File: src/rtl/mem_rsp_collector_pkg.sv
// -----------------------------------------------------------------------------
// mem_rsp_pkg
// Shared constants and types for the memory read-response collector.
//   MEM_DATA_WIDTH : word width of the 16x32 memory read port
//   RSP_FIFO_DEPTH : default number of buffered response words
//   RSP_DROP_WIDTH : default width of the dropped-word counter
//   fifo_op_e      : per-cycle FIFO operation, encoded as {push, pop}
// -----------------------------------------------------------------------------
package mem_rsp_pkg;

    localparam int MEM_DATA_WIDTH = 32;
    localparam int RSP_FIFO_DEPTH = 8;
    localparam int RSP_DROP_WIDTH = 8;

    typedef enum logic [1:0] {
        FIFO_IDLE = 2'b00,
        FIFO_POP  = 2'b01,
        FIFO_PUSH = 2'b10,
        FIFO_BOTH = 2'b11
    } fifo_op_e;

endpackage : mem_rsp_pkg

File: src/rtl/mem_rsp_collector_fifo.sv
// -----------------------------------------------------------------------------
// mem_rsp_fifo
// Synchronous single-clock FIFO that buffers memory read words for the
// collector. The caller only issues a push when a slot is available (or a pop
// frees one in the same cycle) and only issues a pop when the FIFO is non-empty.
// Ports:
//   clk, rst  : rising-edge clock, synchronous active-high reset
//   push      : write wr_data at the write pointer
//   pop       : advance the read pointer
//   wr_data   : word to store
//   rd_data   : word at the read pointer (combinational mux of storage)
//   full      : registered, count == FIFO_DEPTH
//   empty     : registered, count == 0
//   count     : registered occupancy, 0..FIFO_DEPTH
// -----------------------------------------------------------------------------
module mem_rsp_fifo
    import mem_rsp_pkg::*;
#(
    parameter  int DATA_WIDTH = MEM_DATA_WIDTH,
    parameter  int FIFO_DEPTH = RSP_FIFO_DEPTH,
    localparam int PTR_W      = $clog2(FIFO_DEPTH),
    localparam int CNT_W      = PTR_W + 1
) (
    input  logic                  clk,
    input  logic                  rst,
    input  logic                  push,
    input  logic                  pop,
    input  logic [DATA_WIDTH-1:0] wr_data,
    output logic [DATA_WIDTH-1:0] rd_data,
    output logic                  full,
    output logic                  empty,
    output logic [CNT_W-1:0]      count
);

    localparam logic [CNT_W-1:0] DEPTH_C = CNT_W'(FIFO_DEPTH);

    logic [DATA_WIDTH-1:0] mem [FIFO_DEPTH];
    logic [PTR_W-1:0]      wr_ptr;
    logic [PTR_W-1:0]      rd_ptr;
    logic [CNT_W-1:0]      count_nxt;
    fifo_op_e              op;

    // NOTE: storage is deliberately left out of reset; validity is tracked by
    // count, so resetting the array would only cost reset fan-out. The write
    // uses <= like all clocked state so same-edge readers see the old value.
    always_ff @(posedge clk) begin
        if (push) begin
            mem[wr_ptr] <= wr_data;
        end
    end

    assign rd_data = mem[rd_ptr];

    // NOTE: count_nxt gets a default before the case so every path assigns it
    // and no latch is inferred.
    always_comb begin
        count_nxt = count;
        op        = fifo_op_e'({push, pop});
        unique case (op)
            FIFO_PUSH: count_nxt = count + 1'b1;
            FIFO_POP:  count_nxt = count - 1'b1;
            default:   count_nxt = count;
        endcase
    end

    // Pointers are exactly PTR_W bits, so they wrap from FIFO_DEPTH-1 to 0
    // without explicit compare logic (FIFO_DEPTH is a power of two).
    always_ff @(posedge clk) begin
        if (rst) begin
            wr_ptr <= '0;
            rd_ptr <= '0;
            count  <= '0;
            full   <= 1'b0;
            empty  <= 1'b1;
        end else begin
            if (push) begin
                wr_ptr <= wr_ptr + 1'b1;
            end
            if (pop) begin
                rd_ptr <= rd_ptr + 1'b1;
            end
            count <= count_nxt;
            // Flags are registered from the next count so they need no
            // decode logic after the clock edge.
            full  <= (count_nxt == DEPTH_C);
            empty <= (count_nxt == '0);
        end
    end

endmodule : mem_rsp_fifo

File: src/rtl/mem_rsp_collector.sv
// -----------------------------------------------------------------------------
// mem_rsp_collector
// Captures every word the memory presents with valid_out, buffers it in a
// small FIFO and offers it to a consumer over valid/ready. The memory cannot
// be stalled, so words arriving while the buffer is full are dropped, flagged
// and counted. A running XOR checksum covers all accepted words.
// Ports:
//   clk, rst  : rising-edge clock, synchronous active-high reset (highest prio)
//   in_data   : memory Data_out
//   in_valid  : memory valid_out, one word per high cycle
//   clr       : clears overflow, drop_cnt and checksum (FIFO untouched)
//   m_data    : head-of-FIFO word
//   m_valid   : head word is valid
//   m_ready   : consumer takes the head word
//   count     : FIFO occupancy, 0..FIFO_DEPTH
//   overflow  : sticky flag, set by any drop
//   drop_cnt  : saturating count of dropped words
//   checksum  : XOR of accepted words since reset or clr
// -----------------------------------------------------------------------------
module mem_rsp_collector
    import mem_rsp_pkg::*;
#(
    parameter int DATA_WIDTH = MEM_DATA_WIDTH,
    parameter int FIFO_DEPTH = RSP_FIFO_DEPTH,
    parameter int CNT_WIDTH  = $clog2(FIFO_DEPTH) + 1,
    parameter int DROP_WIDTH = RSP_DROP_WIDTH
) (
    input  logic                  clk,
    input  logic                  rst,
    input  logic [DATA_WIDTH-1:0] in_data,
    input  logic                  in_valid,
    input  logic                  clr,
    output logic [DATA_WIDTH-1:0] m_data,
    output logic                  m_valid,
    input  logic                  m_ready,
    output logic [CNT_WIDTH-1:0]  count,
    output logic                  overflow,
    output logic [DROP_WIDTH-1:0] drop_cnt,
    output logic [DATA_WIDTH-1:0] checksum
);

    logic fifo_full;
    logic fifo_empty;
    logic pop;
    logic accept;
    logic drop;

    // A full FIFO still accepts when the head leaves in the same cycle, which
    // sustains one push and one pop per cycle at full occupancy.
    assign m_valid = ~fifo_empty;
    assign pop     = m_valid & m_ready;
    assign accept  = in_valid & (~fifo_full | pop);
    assign drop    = in_valid & ~accept;

    mem_rsp_fifo #(
        .DATA_WIDTH (DATA_WIDTH),
        .FIFO_DEPTH (FIFO_DEPTH)
    ) u_fifo (
        .clk     (clk),
        .rst     (rst),
        .push    (accept),
        .pop     (pop),
        .wr_data (in_data),
        .rd_data (m_data),
        .full    (fifo_full),
        .empty   (fifo_empty),
        .count   (count)
    );

    // clr restarts the checksum; a word accepted in the clr cycle becomes the
    // new starting value rather than being lost.
    always_ff @(posedge clk) begin
        if (rst) begin
            checksum <= '0;
        end else if (clr) begin
            checksum <= accept ? in_data : '0;
        end else if (accept) begin
            checksum <= checksum ^ in_data;
        end
    end

    // A drop coinciding with clr is counted after the clear, so the event is
    // never lost: overflow stays 1 and drop_cnt restarts at 1.
    always_ff @(posedge clk) begin
        if (rst) begin
            overflow <= 1'b0;
            drop_cnt <= '0;
        end else if (clr) begin
            overflow <= drop;
            drop_cnt <= {{(DROP_WIDTH-1){1'b0}}, drop};
        end else if (drop) begin
            overflow <= 1'b1;
            if (drop_cnt != '1) begin
                drop_cnt <= drop_cnt + 1'b1;
            end
        end
    end

endmodule : mem_rsp_collector

File: config.mk
export PLATFORM = asap7
export DESIGN_NAME = mem_rsp_collector
export DESIGN_NICKNAME = d
export VERILOG_FILES = /design/src/rtl/mem_rsp_collector_pkg.sv /design/src/rtl/mem_rsp_collector_fifo.sv /design/src/rtl/mem_rsp_collector.sv
export SDC_FILE = /design/constraint.sdc
export NUM_CORES = 1
export LEC_CHECK = 0
export BUFFER_PORTS_ARGS = -buffer_cell BUFx3_ASAP7_75t_R
export CAP_MARGIN = 20
export CORE_MARGIN = 2
export CORE_UTILIZATION = 61
export CORNER = WC
export CTS_BUF_LIST = BUFx16f_ASAP7_75t_R
export CTS_CLUSTER_DIAMETER = 8
export DETAILED_ROUTE_END_ITERATION = 10
export PLACE_DENSITY_LB_ADDON = 0.3
export SLEW_MARGIN = 0
export SYNTH_ARGS = -nofsm -noshare
export SYNTH_HDL_FRONTEND = slang
export SYNTH_SLANG_ARGS = --single-unit
File: constraint.sdc
# times in ps, capacitances in fF
create_clock -name clk -period 1050 [get_ports clk]
set_input_delay 52.5 -clock clk [delete_from_list [all_inputs] [get_ports clk]]
set_output_delay 52.5 -clock clk [all_outputs]
set_load 1 [all_outputs]
==> results of run 1 <==
-- registers in the layout (all words and copies together), names as in the netlist, named ones only --
name / count
u_fifo.mem: 256
checksum: 32
drop_cnt: 8
u_fifo.count: 4
u_fifo.rd_ptr: 3
u_fifo.wr_ptr: 3
overflow: 1
u_fifo.empty: 1
u_fifo.full: 1
-- cells in the final DEF, fill, tap and decap left out, types with 20 or more instances in the layout --
cell type  synthesis  final
AO21x1           236    236
AO21x2            20     20
AOI211x1          32     32
BUFx16f            0     20
BUFx2             98     31
BUFx3             30    118
DFFHQNx1         312    309
INVx1            153    150
NAND2x1          136    136
NOR2x1           229    229
OA211x2          133    133
OA21x2           102    102
OAI21x1           37     37
OR2x2             33     33
OR3x1             39     39
-- logic make-up (layout without fill, tap and decap cells) --
group	Yosys count	after routing	synth area share
AO/OA/AOI/OAI	564	564	0.273
AND/OR/NAND/NOR	474	474	0.195
flip-flops	312	312	0.421
buffers and inverters	310	337	0.106
XOR/XNOR	5	5	0.00371
adder cells (fa/ha/maj)	1	1	0.000945
-- synthesized netlist by cell type (all sizes together) --
library cell	count
AND2	8
AND3	8
AND4	9
AND5	1
AO21	256
AO221	1
AO32	1
AOI21	2
AOI211	32
BUF	156
DFFHQN	312
FA	1
INV	154
NAND2	136
NAND3	1
NOR2	229
NOR3	1
OA21	102
OA211	133
OAI21	37
OR2	33
OR3	39
OR4	6
OR5	3
XNOR2	4
XOR2	1
-- layout make-up --
cell class                 instances  area share
clock buffer                      20      0.0286
clock inverter                    11     0.00364
inverter                         154      0.0304
multi-input combinational       1044       0.455
sequential                       312       0.406
tap                              138      0.0180
timing repair buffer             152      0.0577
-- worst paths after layout --
path	endpoint	slack, ps	cells after the start
max	m_data[6]	258	6
min	u_fifo.mem[6][28]	2	2
max reg2reg	u_fifo.mem[5][15]	361	6
min reg2reg	drop_cnt[7]	85	1
-- where the power goes --
group          switching (mW)  internal (mW)
Sequential             0.0477          0.382
Combinational          0.0885          0.140
Clock                  0.0967          0.106
-- layer usage --
metal  share of wire  wire (microns)  up-vias
M7                 0               0        -
M6                 0               0        0
M5             0.019              78        0
M4             0.092             375       97
M3              0.49            1990      722
M2              0.40            1620     7677
M1                 -               -     5552
==> metrics.yaml, run 1 <==
hold_path:
  hp-start: "in_data[28]"
  holdCritPathClass: "input pin to flip-flop"
layout:
  fin_util: 0.642
  insertedDiodeCount: 0
  fin_area_sq_um: 224
  multiInputGateArea_sq_um: 102
  fillers: 1795
  stdcell_count: 1831
  areaGrowthSynthToFinish_pct: 3.77
  regArea_sq_um: 91.1
  drive_above_1_share: 0.290
  nets: 1721
clock_tree:
  htreeDepth: 1
  cts-root-buf: "BUFx16f"
  clk_latency_ps: 98
  clk_pin_slew_worst_paths_ps: 24
  cts_resized: 0
  cts.sinks: 312
  cts_tree: "built"
  clk_path_buf_depth: 3
  cts_hold_buf: 18
  postCtsSetupRepairBufs: 0
  cts_buffers: 19
placed_design:
  placed_area_sq_um: 216
  place_ws_ps: 378
  dp_cells: 1782
  place_hpwl_microns: 2580
  place.gp.congestion: 0.552
  io_buffer_count: 114
die:
  die_w_microns: 22.8
  die_h_microns: 22.8
  core_area_sq_um: 349
  num_rows: 69
  io-pin-count: 115
  die_area_sq_um: 521
  initial_core_util: 0.619
flow_run:
  drv_cap: 0
drt:
  wl_per_cell_microns: 2.22
  vias: 14048
  ant_nets: 0
  viasPerCell: 7.67
  wl_microns: 4070
  drt_iter0_drc: 303
  post-route-drc-count: 0
  firstDrtPassIters: 4
synthesis:
  yosys.area.top_type: "DFFHQNx1"
  synth_top_area_share: 0.421
  yosysSeqAreaShare: 0.421
  synthTopCellsByArea: "DFFHQNx1 42%, AO21x1 9.6%, NOR2x1 9.3%"
  ys_warn_count: 1
  ys_ff_latch: 312
  synth_cell_type_count: 32
  synthCells: 1666
  synth_fp_nets: 1704
  syn_area_per_cell_sq_um: 0.130
  syn-cell-area_sq_um: 216
timing:
  layout_setup_ws_ps: 258
  finalCritPeriodShare: 0.755
  relSlewSlack: 0.155
  min_period_ps: 792
  setup-tns-final_ps: 0
  rsz0062_at_grt: "no"
  tightest_slew_ps: 271
  fmax_ghz: 1.26
  slew_viol_final: 0
  timing.final.hold_violations: 0
  fin_skew_ps: 9.83
  finalSetupViolations: 0
  fin_hold_ws_ps: 1.65
critical_path:
  crit_path_top_delay_cell: "DFFHQNx3"
  cp.arrival_ps: 740
  regToRegStartpoint: "u_fifo.empty"
  worstPathRequired_ps: 998
  critical_path.top_delay_family: "buffers and inverters"
  endpoint_kind: "primary output"
  path_buf_inv: 3
  crit_type: "flip-flop to primary output"
  max_stage_delay_ps: 168
  worstPathMaxFanout: 39
  crit_chain: "INVx3 -> BUFx2 -> OA211x2 -> OR3x1 -> OA21x2 -> BUFx3"
  startpoint_type: "flip-flop"
global_route:
  grt_max_degree: 93
  grt.m3_usage: 0.187
  grtUsagem4: 0.0213
  busiest_layer: "M2"
  grt_pass1_wl_microns: 6460
  gr-total-overflow: 0
  grt_pass1_vias: 12651
  track_usage: 0.0910
  grt_use_m2: 0.218
power:
  peakVddDrop_mv: 1.31
  powerDensity_nw_per_um2: 3850
  total_power_mw: 0.863
  p_leak_nw: 2710
run_status:
  status: "finished clean"
Note: power is estimated with default switching activity, not from simulation.
==> run 2, diff against run 1 <==
==> constraint.sdc (replaced) <==
# times in ps, capacitances in fF
create_clock -name clk -period 760 [get_ports clk]
set_input_delay 38 -clock clk [delete_from_list [all_inputs] [get_ports clk]]
set_output_delay 38 -clock clk [all_outputs]
set_load 1 [all_outputs]
==> run 2 against run 1 <==
Power increased by 42%. Critical path depth decreased by 1. Non-clock buffer count up 23. Setup slack worse by 140 ps. Highest routed layer unchanged. Sequential share of layout area fell by 0.75 points. Sequential power rose by 38%. Wire length increased by 0.30%. Design area up 1.9%. Critical endpoint is now m_data[20]. Clock power is 55% higher. Via count is 0.68% lower.
==> metrics.yaml, run 2 (same netlist as run 1, synthesis figures left out) <==
run_status:
  status: "finished clean"  # unchanged
layout:
  fin_area_sq_um: 228  # was 224 sq um
  nets: 1745  # was 1721
  largest_reg_flops: 256  # unchanged
  fillers: 1834  # was 1795
  top_register: "u_fifo.mem"  # unchanged
  reg.largest.list: "u_fifo.mem x256, checksum x32, drop_cnt x8"  # unchanged
  stdcell_count: 1858  # was 1831
  insertedDiodeCount: 0  # unchanged
  final_cell_mix: "309 x DFFHQNx1, 236 x AO21x1, 229 x NOR2x1"  # unchanged
  areaGrowthSynthToFinish_pct: 5.72  # was 3.77%
  fin_util: 0.654  # was 0.642
  final_common_cell: "DFFHQNx1"  # unchanged
  drive_above_1_share: 0.301  # was 0.290
die:
  initial_core_util: 0.619  # unchanged
  num_rows: 69  # unchanged
  core_area_sq_um: 349  # unchanged
  die_w_microns: 22.8  # unchanged
  io-pin-count: 115  # unchanged
  die_h_microns: 22.8  # unchanged
  die_area_sq_um: 521  # unchanged
power:
  p_sw_mw: 0.332  # was 0.233 mW
  peakVddDrop_mv: 2.02  # was 1.31 mV
  p_int_mw: 0.892  # was 0.628 mW
  comb_power_share: 0.261  # was 0.266
  p_leak_nw: 2790  # was 2710 nW
  switching_share: 0.270  # about the same
  p_seq_frac: 0.483  # was 0.499
  p_clk_frac: 0.256  # was 0.235
  powerDensity_nw_per_um2: 5370  # was 3850 nW/um^2
critical_path:
  r2r-end: "u_fifo.mem[3][23]"  # was u_fifo.mem[5][15]
  worst_r2r_path_depth: 7  # was 6
  max_stage_delay_ps: 125  # was 168 ps
  cp.arrival_ps: 605  # was 740 ps
  crit_path_top_delay_cell: "DFFHQNx3"  # unchanged
  worstPathRequired_ps: 722  # was 998 ps
  crit_chain: "BUFx5 -> OA211x2 -> OR3x1 -> OA21x2 -> BUFx3"  # was INVx3 -> BUFx2 -> OA211x2 -> OR3x1 -> OA21x2 -> BUFx3
  startpoint_type: "flip-flop"  # unchanged
  path_buf_inv: 2  # was 3
  regToRegStartpoint: "u_fifo.empty"  # unchanged
  critical_path.top_delay_family: "compound AO/OA/AOI/OAI gates"  # was buffers and inverters
  r2r_slack_ps: 183  # was 361 ps
  worstPathMaxFanout: 97  # was 39
  crit_cells: 5  # was 6
  crit_type: "flip-flop to primary output"  # unchanged
  setup.worst_path.end: "m_data[20]"  # was m_data[6]
  endpoint_kind: "primary output"  # unchanged
global_route:
  track_usage: 0.0911  # was 0.0910
  gr-total-overflow: 0  # unchanged
  grt_pass1_vias: 12643  # was 12651
  grt_pass1_wl_microns: 6500  # was 6460 microns
  grt_max_degree: 98  # was 93
timing:
  rsz0062_at_grt: "no"  # unchanged
  layout_setup_ws_ps: 117  # was 258 ps
  fin_skew_ps: 9.22  # was 9.83 ps
  min_period_ps: 643
  tightest_slew_ps: 283  # was 271 ps
  fmax_ghz: 1.56
  relSlewSlack: 0.116  # was 0.155
  finalCritPeriodShare: 0.846
  slew_viol_final: 0  # unchanged
  setup-tns-final_ps: 0  # unchanged
  timing.final.hold_violations: 0  # unchanged
  finalSetupViolations: 0  # unchanged
clock_tree:
  cts.sinks: 312  # unchanged
  postCtsSetupRepairBufs: 0  # unchanged
  clk_pin_slew_worst_paths_ps: 22  # was 24 ps
  cts_buffers: 20  # was 19
  clk_path_buf_depth: 3  # unchanged
  htreeDepth: 1  # unchanged
  clk_latency_ps: 99  # was 98 ps
  cts-root-buf: "BUFx16f"  # unchanged
  cts_tree: "built"  # unchanged
placed_design:
  dp_cells: 1788  # was 1782
  place_ws_ps: 191  # was 378 ps
  placed_area_sq_um: 216  # about the same
  place_hpwl_microns: 2570  # was 2580 microns
  io_buffer_count: 114  # unchanged
  place.gp.congestion: 0.555  # was 0.552
drt:
  post-route-drc-count: 0  # unchanged
  firstDrtPassIters: 4  # unchanged
  ant_nets: 0  # unchanged
  wl_per_cell_microns: 2.19  # was 2.22 microns
  wl_microns: 4080  # was 4070 microns
  vias: 13953  # was 14048
  viasPerCell: 7.51  # was 7.67
  drt_iter0_drc: 319  # was 303
hold_path:
  holdCritPathClass: "input pin to flip-flop"  # unchanged
flow_run:
  drv_cap: 0  # unchanged
[run 2: area by class of cell]
| type | instances | area [sq um] | area share |
|---|---|---|---|
| Multi-Input combinational cell | 1044 | 102 | 0.447 |
| Clock buffer | 23 | 7.38 | 0.0323 |
| Clock inverter | 12 | 1.92 | 0.00843 |
| Inverter | 154 | 6.82 | 0.0299 |
| Tap cell | 138 | 4.02 | 0.0176 |
| Sequential cell | 312 | 91.1 | 0.399 |
| Timing Repair Buffer | 175 | 15.1 | 0.0660 |
[run 2: how the worst min path moves through the flow]
stage	start	to	slack (ps)	cells after the start
after global routing	rst	u_fifo.count[2]	2	4
after global placement	rst	u_fifo.count[2]	65	2
after CTS	rst	u_fifo.count[2]	3	4
after floorplan	rst	overflow	33	1
final	rst	u_fifo.count[2]	8	4
after detailed placement	rst	overflow	65	2
[run 2: routing by layer]
| layer | track usage | wire (microns) | part of all wire | up-vias |
|---|---|---|---|---|
| M2 | 0.223 | 1600 | 0.39 | 7488 |
| M7 | 0 | 0 | 0 | - |
| M5 | 0.0149 | 92 | 0.023 | 0 |
| M3 | 0.183 | 1960 | 0.48 | 755 |
| M4 | 0.0198 | 422 | 0.10 | 107 |
| M6 | 0 | 0 | 0 | 0 |
| M1 | - | - | - | 5603 |
[run 2: worst min-delay path: cells and delay by family]
kind          cells  cell delay, ps
buf+inv           3              73
simple gates      1              15
[run 2: timing repair]
action / in CTS / in global routing
endpoints found under the hold margin: 260 / 0
gates resized for setup: 0 / 0
hold buffers: 35 / 0
[run 2: per-stage QoR]
step	hold slack [ps]	power [mW]
after global routing	2.21	1.26
after detailed placement	65.4	0.921
after global placement	64.8	0.917
after floorplan	32.9	0.875
after CTS	2.97	1.23
final	7.68	1.23
[run 2: power by group through the flow]
stage | registers, mW | clock network [mW] | logic (mW)
2_1_floorplan | 0.598 | 0 | 0.277
3_3_place_gp | 0.604 | 0 | 0.313
6_report | 0.593 | 0.314 | 0.320
3_5_place_dp | 0.604 | 0 | 0.317
4_1_cts | 0.593 | 0.316 | 0.322
5_1_grt | 0.598 | 0.326 | 0.339
==> run 3, diff against run 2 <==
--- a/config.mk
+++ b/config.mk
@@ -8,7 +8,7 @@
 export BUFFER_PORTS_ARGS = -buffer_cell BUFx3_ASAP7_75t_R
 export CAP_MARGIN = 20
 export CORE_MARGIN = 2
-export CORE_UTILIZATION = 61
+export CORE_UTILIZATION = 55
 export CORNER = WC
 export CTS_BUF_LIST = BUFx16f_ASAP7_75t_R
 export CTS_CLUSTER_DIAMETER = 8
==> constraint.sdc (replaced) <==
# times in ps, capacitances in fF
create_clock -name clk -period 555 [get_ports clk]
set_input_delay 27.75 -clock clk [delete_from_list [all_inputs] [get_ports clk]]
set_output_delay 27.75 -clock clk [all_outputs]
set_load 1 [all_outputs]
==> run 3 against run 2 <==
The run now ends with negative setup slack unresolved. Cell count rose by 3.3%. Clock power rose by 46%. Register-to-register slack got worse by 100 ps. Critical path depth did not move. Setup slack got worse by 130 ps. Sequential share of layout area fell by 0.93 points. Largest cell class unchanged. Largest power group unchanged. Highest routed layer unchanged.
==> metrics.yaml, run 3 (same netlist as run 1, synthesis figures left out) <==
die:
  die_h_microns: 23.8  # was 22.8 microns
  die_w_microns: 23.8  # was 22.8 microns
  io-pin-count: 115  # unchanged
  initial_core_util: 0.564  # was 0.619
  num_rows: 72  # was 69
  core_area_sq_um: 383  # was 349 sq um
  die_area_sq_um: 567  # was 521 sq um
drt:
  post-route-drc-count: 0  # unchanged
  ant_nets: 0  # unchanged
  vias: 14337  # was 13953
  wl_m3_microns: 2000  # was 1960 microns
  wl_microns: 4290  # was 4080 microns
  firstDrtPassIters: 4  # unchanged
  wl_m2_microns: 1730  # was 1600 microns
  viasPerCell: 7.47  # was 7.51
  wl_m4_microns: 456  # was 422 microns
  drt_iter0_drc: 345  # was 319
  wl_per_cell_microns: 2.23  # was 2.19 microns
clock_tree:
  cts_buffers: 22  # was 20
  cts.sinks: 312  # unchanged
  htreeDepth: 1  # unchanged
  postCtsSetupRepairBufs: 0  # unchanged
  clk_pin_slew_worst_paths_ps: 22  # about the same
  cts-root-buf: "BUFx16f"  # unchanged
  cts_tree: "built"  # unchanged
  clk_path_buf_depth: 3  # unchanged
  clk_latency_ps: 103  # was 99 ps
layout:
  top_register: "u_fifo.mem"  # unchanged
  insertedDiodeCount: 0  # unchanged
  final_common_cell: "DFFHQNx1"  # unchanged
  fillers: 1967  # was 1834
  drive_above_1_share: 0.322  # was 0.301
  reg.largest.list: "u_fifo.mem x256, checksum x32, drop_cnt x8"  # unchanged
  areaGrowthSynthToFinish_pct: 8.24  # was 5.72%
  final_cell_mix: "309 x DFFHQNx1, 236 x AO21x1, 229 x NOR2x1"  # unchanged
  largest_reg_flops: 256  # unchanged
  nets: 1800  # was 1745
global_route:
  grt_pass1_vias: 13030  # was 12643
  track_usage: 0.0887  # was 0.0911
  grt_max_degree: 93  # was 98
  grt_pass1_wl_microns: 6710  # was 6500 microns
  gr-total-overflow: 0  # unchanged
timing:
  rsz0062_at_grt: "no"  # unchanged
  finalCritPeriodShare: 1.03
  relSlewSlack: 0.230  # was 0.116
  fin_skew_ps: 10.7  # was 9.22 ps
  setup-tns-final_ps: -99.1  # was 0 ps
  fmax_ghz: 1.76
  tightest_slew_ps: 246  # was 283 ps
  slew_viol_final: 0  # unchanged
  timing.final.hold_violations: 0  # unchanged
  layout_setup_ws_ps: -14.0  # was 117 ps
  finalSetupViolations: 10  # was 0
  min_period_ps: 569
power:
  peakVddDrop_mv: 2.73  # was 2.02 mV
  p_leak_nw: 2870  # was 2790 nW
  powerDensity_nw_per_um2: 7330  # was 5370 nW/um^2
  total_power_mw: 1.71  # was 1.23 mW
critical_path:
  startpoint_type: "flip-flop"  # unchanged
  crit_type: "flip-flop to primary output"  # unchanged
  cp.arrival_ps: 541  # was 605 ps
  regToRegStartpoint: "u_fifo.empty"  # unchanged
  endpoint_kind: "primary output"  # unchanged
  worstPathRequired_ps: 527  # was 722 ps
  worstPathMaxFanout: 77  # was 97
placed_design:
  io_buffer_count: 114  # unchanged
  place.gp.congestion: 0.553  # was 0.555
  place_hpwl_microns: 2590  # was 2570 microns
hold_path:
  holdCritPathClass: "input pin to flip-flop"  # unchanged
  hp-start: "in_data[5]"  # was rst
run_status:
  violations: "negative setup slack"
  status: "finished, violations left"  # was finished clean
flow_run:
  drv_cap: 0  # unchanged
-- run 3: cell types whose count changed in the layout (fill, tap and decap cells not counted), sizes merged --
cell / change
CKINVDC: +1
BUF: +55
-- run 3: layer usage --
| metal | vias to the layer above | part of all wire | GRT usage |
|---|---|---|---|
| M3 | 767 | 0.47 | 0.177 |
| M1 | 5714 | - | - |
| M5 | 0 | 0.024 | 0.0136 |
| M4 | 93 | 0.11 | 0.0216 |
| M6 | 0 | 0 | 0 |
| M2 | 7763 | 0.40 | 0.218 |
| M7 | - | 0 | 0 |
-- run 3: final timing paths --
kind / endpoint / slack, ps / cells past startpoint
min: u_fifo.mem[0][5] / 1 / 3
min reg2reg: drop_cnt[7] / 86 / 1
max reg2reg: u_fifo.full / 82 / 8
max: m_data[14] / -14 / 5
-- run 3: per-stage QoR --
step           cell area, sq um  setup slack (ps)   util  hold WS [ps]  instances
6_report                    234             -14.0  0.610          1.43       1920
5_1_grt                     234              4.14  0.610         0.731       1920
4_1_cts                     234             0.287  0.610         0.362       1920
3_5_place_dp                217              83.2  0.566          55.2       1796
3_3_place_gp                217              92.8  0.566          55.5       1796
2_1_floorplan               216               111      -          22.6       1666
-- run 3: final cells by class --
cell class                      count  area, sq um  share of cell area
Multi-Input combinational cell   1044          102               0.437
Sequential cell                   312         91.1               0.390
Timing Repair Buffer              228         19.3              0.0825
Clock buffer                       25         8.02              0.0343
Inverter                          154         6.84              0.0293
Tap cell                          144         4.20              0.0180
Clock inverter                     13         2.32             0.00992
-- run 3: where the power goes --
part	total, mW	switching [mW]	internal [mW]
Combinational	0.443	0.173	0.269
Sequential	0.811	0.0863	0.724
Clock	0.459	0.206	0.253
Total	1.71	0.464	1.25
-- run 3: worst max-delay path, cell delays in order (launching register included) --
cell and delay, ps:
DFFHQNx3 132, BUFx10 67, OA211x2 86, OR3x1 46
OA21x2 29, BUFx3 29
-- run 3: timing repair --
item / CTS / global route
hold endpoints to repair: 294 / 0
pin swaps: 0 / 11
setup endpoints to repair: 11 / 30
hold buffers: 86 / 0
gates resized for setup: 2 / 9
